### config.mk
export PLATFORM = asap7
export DESIGN_NAME = pc_sequencer
export DESIGN_NICKNAME = d
export VERILOG_FILES = /design/src/rtl/pc_sequencer.sv
export SDC_FILE = /design/constraint.sdc
export NUM_CORES = 1
export LEC_CHECK = 0
export CORE_MARGIN = 1
export CORE_UTILIZATION = 55
export CORNER = WC
export DETAILED_ROUTE_END_ITERATION = 8
export DONT_BUFFER_PORTS = 1
export PLACE_DENSITY = 0.8
export SYNTH_ARGS = -nofsm -noshare
export SYNTH_HDL_FRONTEND = slang
export SYNTH_SLANG_ARGS = --single-unit
### constraint.sdc
# times in ps, capacitances in fF
create_clock -name CLK -period 580 [get_ports CLK]
set_clock_uncertainty 20 [all_clocks]
set_input_delay 87 -clock CLK [delete_from_list [all_inputs] [get_ports CLK]]
set_output_delay 87 -clock CLK [all_outputs]
set_load 2 [all_outputs]
### src/rtl/pc_sequencer.sv
// Fetch PC sequencer: next-PC arbitration, IF/ID/EXE PC pipeline and ISR entry/exit.
// Optional saturating statistics counters exist only when PC_SEQ_STATS_EN is defined.
module pc_sequencer #(
  parameter int unsigned     PC_W     = 11,
  parameter logic [PC_W-1:0] RESET_PC = '0,
  parameter int unsigned     CNT_W    = 16
) (
  input  logic            CLK,
  input  logic            rst,
  input  logic            en,
  input  logic            stall,
  input  logic            if_is_comp,
  input  logic            if_prediction,
  input  logic [PC_W-1:0] if_PBT,
  input  logic            id_is_jump,
  input  logic            id_jump_in_bht,
  input  logic [PC_W-1:0] id_branchtarget,
  input  logic [1:0]      exe_correction,
  input  logic [PC_W-1:0] exe_PBT,
  input  logic [PC_W-1:0] exe_CNI,
  input  logic            int_req,
  input  logic [PC_W-1:0] int_vector,
  input  logic            mret,
  output logic [PC_W-1:0] if_PC,
  output logic [PC_W-1:0] id_PC,
  output logic [PC_W-1:0] exe_PC,
  output logic            id_valid,
  output logic            exe_valid,
  output logic            ISR_running,
  output logic [2:0]      sel_pc
`ifdef PC_SEQ_STATS_EN
  ,
  output logic [CNT_W-1:0] mispredict_cnt,
  output logic [CNT_W-1:0] id_redirect_cnt
`endif
);

  typedef enum logic {StRun, StIsr} state_e;

  state_e          r_state, w_state_d;
  logic [PC_W-1:0] r_if_pc, r_id_pc, r_exe_pc, r_ret_pc;
  logic [PC_W-1:0] w_next_pc, w_seq_pc;
  logic            r_id_valid, r_exe_valid, w_id_valid_d, w_exe_valid_d;
  logic            w_adv, w_mret_hit, w_exe_redir, w_isr_entry, w_id_redir, w_squash_all;
  logic [2:0]      w_sel;

  always_comb begin
    w_adv       = en && !stall;
    w_mret_hit  = (r_state == StIsr) && mret && r_exe_valid;
    w_exe_redir = w_mret_hit || (r_exe_valid && exe_correction[1]);
    // An EXE redirect defers ISR entry; entry is retried on the corrected stream.
    w_isr_entry = (r_state == StRun) && int_req && !w_exe_redir;
    w_id_redir  = r_id_valid && id_is_jump && !id_jump_in_bht;
    w_seq_pc    = r_if_pc + (if_is_comp ? PC_W'(1) : PC_W'(2));

    if (w_isr_entry)                                  w_sel = 3'd4;
    else if (w_mret_hit)                              w_sel = 3'd5;
    else if (r_exe_valid && exe_correction == 2'b11)  w_sel = 3'd3;
    else if (r_exe_valid && exe_correction == 2'b10)  w_sel = 3'd2;
    else if (w_id_redir)                              w_sel = 3'd1;
    else if (if_prediction)                           w_sel = 3'd6;
    else                                              w_sel = 3'd0;

    w_next_pc = w_seq_pc;
    case (w_sel)
      3'd4:    w_next_pc = int_vector;
      3'd5:    w_next_pc = r_ret_pc;
      3'd3:    w_next_pc = exe_PBT;
      3'd2:    w_next_pc = exe_CNI;
      3'd1:    w_next_pc = id_branchtarget;
      3'd6:    w_next_pc = if_PBT;
      default: w_next_pc = w_seq_pc;
    endcase

    w_squash_all  = w_isr_entry || w_exe_redir;
    w_id_valid_d  = !(w_squash_all || (w_sel == 3'd1));
    w_exe_valid_d = !w_squash_all && r_id_valid;

    w_state_d = r_state;
    if (w_isr_entry)     w_state_d = StIsr;
    else if (w_mret_hit) w_state_d = StRun;
  end

  always_ff @(posedge CLK or posedge rst) begin
    if (rst) begin
      r_state     <= StRun;
      r_if_pc     <= RESET_PC;
      r_id_pc     <= '0;
      r_exe_pc    <= '0;
      r_ret_pc    <= '0;
      r_id_valid  <= 1'b0;
      r_exe_valid <= 1'b0;
    end else if (w_adv) begin
      r_state     <= w_state_d;
      r_if_pc     <= w_next_pc;
      r_id_pc     <= r_if_pc;
      r_exe_pc    <= r_id_pc;
      r_id_valid  <= w_id_valid_d;
      r_exe_valid <= w_exe_valid_d;
      if (w_isr_entry) r_ret_pc <= r_id_valid ? r_id_pc : r_if_pc;
    end
  end

  assign if_PC       = r_if_pc;
  assign id_PC       = r_id_pc;
  assign exe_PC      = r_exe_pc;
  assign id_valid    = r_id_valid;
  assign exe_valid   = r_exe_valid;
  assign ISR_running = (r_state == StIsr);
  assign sel_pc      = w_sel;

`ifdef PC_SEQ_STATS_EN
  logic [CNT_W-1:0] r_mis_cnt, r_idr_cnt;

  always_ff @(posedge CLK or posedge rst) begin
    if (rst) begin
      r_mis_cnt <= '0;
      r_idr_cnt <= '0;
    end else if (w_adv) begin
      if ((w_sel == 3'd2 || w_sel == 3'd3) && r_mis_cnt != '1) r_mis_cnt <= r_mis_cnt + CNT_W'(1);
      if (w_sel == 3'd1 && r_idr_cnt != '1) r_idr_cnt <= r_idr_cnt + CNT_W'(1);
    end
  end

  assign mispredict_cnt  = r_mis_cnt;
  assign id_redirect_cnt = r_idr_cnt;
`endif

endmodule

# ---- Word level (Yosys, flattened, before mapping)
# Index checks and enable logic that the tools add are counted.
# W data, S select, Z words.
dict set report op_classes {
  add_sub_neg 1
  n_eq_ne 8
  mux 11
  bitwise 1
  reduce_logical 22
}
# op n
set op_table {}
lappend op_table {{$pmux W11 S6} 1}
lappend op_table {{$mux W3} 6}
lappend op_table {{$add A11 B2 Y11} 1}
lappend op_table {{$logic_and A1 B1 Y1} 11}
lappend op_table {{$mux W11} 1}
lappend op_table {{$eq A3 B3 Y1 const B} 3}
lappend op_table {{$eq A3 B2 Y1 const B} 2}
lappend op_table {{$logic_not A1 Y1} 5}
lappend op_table {{$eq A2 B2 Y1 const B} 2}
lappend op_table {{$reduce_and A2 Y1} 2}
lappend op_table {{$eq A3 B1 Y1 const B} 1}
lappend op_table {{$logic_or A1 B1 Y1} 3}
lappend op_table {{$mux W1} 2}
lappend op_table {{$mux W2} 1}
lappend op_table {{$reduce_bool A2 Y1} 1}
lappend op_table {{$not A1 Y1} 1}
dict set report totals {
  ff_bits 47
  wordCells 50
}

# ---- Logic depth before layout (Yosys ltp)
dict set report depth {
  ltp_word 10
  depth_mapped 9
  ltp_nobuf 6
}

# ---- Least setup slack after synthesis
# Ideal clock, no wire load.
dict set report synth_timing {
  path_type {register to register}
  start {register r_state (netlist: ISR_running)}
  end {register r_if_pc[3] (netlist: if_PC[3])}
  arrival_ps 443.0
  t_required_ps 548.8
  setup_slack_ps 105.9
  path_stages_with_launch 8
  n_path_buf 2
  path_cell_list {DFFASRHQNx1 -> NAND2x1 -> AOI21x1 -> BUFx2 -> AO222x2 -> OR4x1 -> OA211x2 -> BUFx2}
}
dict set report synth_between {
  elab_chain_len 8
  word_cells_on_any_way 16
}
# element line_no
set synth_lines {}
lappend synth_lines {{from (decl)} 40} ;# state_e r_state, w_state_d;
lappend synth_lines {{from (signal assigned)} 86} ;# r_state <= StRun;
lappend synth_lines {{from (signal assigned)} 94} ;# r_state <= w_state_d;
lappend synth_lines {{$logic_and A1 B1 Y1 (2 in series)} 49} ;# w_mret_hit = (r_state == StIsr) && mret && r_exe_valid;
lappend synth_lines {{$logic_or A1 B1 Y1} 50} ;# w_exe_redir = w_mret_hit || (r_exe_valid && exe_correction[1]);
lappend synth_lines {{$logic_not A1 Y1} 52} ;# w_isr_entry = (r_state == StRun) && int_req && !w_exe_redir;
lappend synth_lines {{$logic_and A1 B1 Y1} 52}
lappend synth_lines {{$mux W3 (*)} 56} ;# if (w_isr_entry) w_sel = 3'd4;
lappend synth_lines {{$eq A3 B3 Y1 (tied with other cells)} 65} ;# case (w_sel)
lappend synth_lines {{$pmux W11 S6 (*)} 65}
lappend synth_lines {{to (signal assigned)} 95} ;# r_if_pc <= w_next_pc;
lappend synth_lines {{to (decl)} 41} ;# logic [PC_W-1:0] r_if_pc, r_id_pc, r_exe_pc, r_ret_pc;
# Mark *: on every way between the ends. The rest lies on a longest branch, timed or not.
# A chain may end at the register's enable or synchronous reset.

# ---- Final worst setup path
dict set report layout_timing {
  start {register r_state (netlist: ISR_running)}
  end {output port sel_pc[1]}
}
dict set report layout_between {
  elab_chain_len 6
  word_cells_on_any_way 9
}
# element line_no
set layout_lines {}
lappend layout_lines {{$logic_and A1 B1 Y1 (2 in series)} 49}
lappend layout_lines {{$logic_or A1 B1 Y1} 50}
lappend layout_lines {{$logic_not A1 Y1} 52}
lappend layout_lines {{$logic_and A1 B1 Y1} 52}
lappend layout_lines {{$mux W3 (*)} 56}
lappend layout_lines {{to (decl)} 30} ;# output logic [2:0] sel_pc
# Marked as above.

==> results.toml <==
[floorplan]
die_w_um = 11.0
initial_core_util_pct = 55.7
core_um2 = 79.9
rows = 33
dieArea_um2 = 121
die_y_um = 11.0
io-pin-count = 106

[placement]
place_ws_ps = 77.7
portBuffers = 0
gp_congestion = 0.581
placed_area_um2 = 47.0
dp.cells = 429
dpl.hpwl_um = 822

[critical_path]
worstPathMaxFanout = 12
critPathKind = "register to output port"
startpoint = "ISR_running$_DFFE_PP0P_"
r2r_start = "exe_valid$_DFFE_PP0P_"
arrival_ps = 431
worstPathRequired_ps = 473
startpoint_type = "register"
end_kind = "output port"

[global_routing]
grt_overflow = 0
grtUsagem2_pct = 23.7
gr-usage-m4_pct = 5.75
track_usage_pct = 10.6
grt_first_pass_wirelength_um = 1640
grt_max_degree = 38
busiest_layer = "M2"
m3_usage_pct = 18.6
grt_pass1_vias = 3064

[clock_tree]
cts_setup_buffers = 0
cts.sinks = 47
clock_path_buffers = 2
cts_tree = "done"
cts-root-buf = "BUFx2"
cts_inserted_buffers = 5
clock_latency_ps = 86
cts-htree-levels = 2
cts.reportedPaths.clkPinSlew_ps = 70

[sta]
worstMarginPinSlew_ps = 250
rsz0062_at_grt = "no"
period_share_pct = 92.7
maxSlewHeadroom_pct = 21.8
hold_violations = 0
tns_ps = 0
finalSetupViolCount = 0
clock.fmax_ghz = 1.86
period_needed_ps = 538
whs_ps = 3.20
setup_ws_ps = 42.1
slew_violations = 0

[layout]
fillers = 441
fin_cells = 438
area_growth_pct = 7.47
drive_gt1_share_pct = 26.9
finalNetCount = 438
postLayoutCellArea_um2 = 47.8
insertedDiodeCount = 0

[yosys]
synthTopCellsByCount = "50 x INVx1, 47 x DFFASRHQNx1, 45 x AO21x1, 27 x OA21x2"
synth_seq_cells = 47
synth_top_area_share_pct = 40.0
ys_async_sr_fraction_pct = 100
seq_area_frac_synth_pct = 40.0
yosysMostFrequentCell = "INVx1"
synth_area_um2 = 44.5
ys_types = 37
synthFlopType = "DFFASRHQNx1"
syn_area_per_cell_um2 = 0.134
yosys.area.top_type = "DFFASRHQNx1"
synthCells = 333
yosysWarnings = 1
post_synth_main_area_contributors = "DFFASRHQNx1 40%, AO21x1 8.8%, OA21x2 6.2%"

[route]
drc = 0
drt_iter0_markers = 84
vias = 3449
wl_um = 1070
wire_per_inst_um = 2.44
vias_per_cell = 7.87
ant_nets = 0
first_pass_iters = 6

[min_path]
hp-class = "primary input to async pin"

[pwr]
irDropWorstVdd_mv = 1.61
p_leak_nw = 414
p_per_area_nw_per_um2 = 7430

[flow_run]
maxCapViolCount = 0

[status]
status = "finished clean"
[critical path, cell delays in order (launching register included)]
cell and delay [ps]:
DFFASRHQNx1 138, NAND2x1 37, AOI21x1 80, NOR2x1 48
OA21x2 42
[sequential cells by signal (all words and copies together) (netlist names)]
signal,flops
id_PC,11
r_ret_pc,11
ISR_running,1
id_valid,1
exe_PC,11
if_PC,11
exe_valid,1
[cell families (layout without fill, tap and decap cells)]
family / count (synthesis) / count (layout) / synth area share (%)
AND/OR/NAND/NOR: 72 / 72 / 15.5
XOR/XNOR: 4 / 4 / 1.51
flip-flops: 47 / 47 / 40.0
buffers and inverters: 77 / 70 / 9.92
AO/OA/AOI/OAI: 132 / 132 / 33.0
other: 1 / 47 / 0.0983
[repair_timing]
item                      in CTS  in global routing
hold endpoints to repair      22                  0
resized for setup              0                  0
hold buffers                   1                  0
[stage by stage]
stage / util [%] / power (mW)
6_report: 59.9 / 0.356
5_1_grt: 59.9 / 0.369
3_3_place_gp: 58.9 / 0.314
4_1_cts: 59.9 / 0.355
3_5_place_dp: 58.9 / 0.316
2_1_floorplan: - / 0.307
[layer usage]
metal | vias to the layer above | routed length [um]
M1 | 1200 | -
M2 | 1851 | 344
M3 | 329 | 456
M4 | 69 | 191
M5 | 0 | 76
M6 | 0 | 0
M7 | - | 0
[layout make-up]
class,count,area [um2],area share (%)
sequential,47,17.8,37.2
clock inverter,2,0.175,0.366
inverter,53,2.41,5.03
tap,66,1.92,4.02
clock buffer,6,0.569,1.19
timing repair buffer,9,0.656,1.37
tie,47,2.06,4.30
multi-input combinational,208,22.2,46.5
[path summary, 6_finish.rpt]
| kind | slack, ps | end | cells past startpoint |
|---|---|---|---|
| min reg2reg | 81 | r_ret_pc[2]$_DFFE_PP0P_ | 2 |
| max in group asynchronous | 376 | id_PC[3]$_DFFE_PP0P_ | 2 |
| max | 42 | sel_pc[1] | 4 |
| min | 3 | exe_PC[9]$_DFFE_PP0P_ | 1 |
| max reg2reg | 66 | if_PC[3]$_DFFE_PP0P_ | 6 |
| min in group CLK | 8 | if_PC[6]$_DFFE_PP0P_ | 2 |
[where the power goes]
group	total (mW)	switching [mW]	leakage [nW]	internal [mW]
registers	0.138	0.0194	122	0.118
logic	0.178	0.102	280	0.0764
clock network	0.0397	0.0254	11.8	0.0143
total	0.356	0.146	414	0.209
[layout by cell type (no fill, tap or decap), drive strengths merged, types with 2 or more instances in the layout]
cell       Yosys  routed
AO221         16      16
AO21          46      46
AO222          2       2
OA22           7       7
AND2          16      16
NOR2           2       2
XNOR2          4       4
AND4           2       2
OA21          27      27
AND3          11      11
DFFASRHQN     47      47
AO22           2       2
NAND2         22      22
OR4            6       6
OR2            3       3
OR3            6       6
INV           53      55
OA211         15      15
AOI22          2       2
OAI21          5       5
AND5           2       2
BUF           24      15
TIEHI          1      47
AO32           8       8
Note: power is estimated with default switching activity, not from simulation.
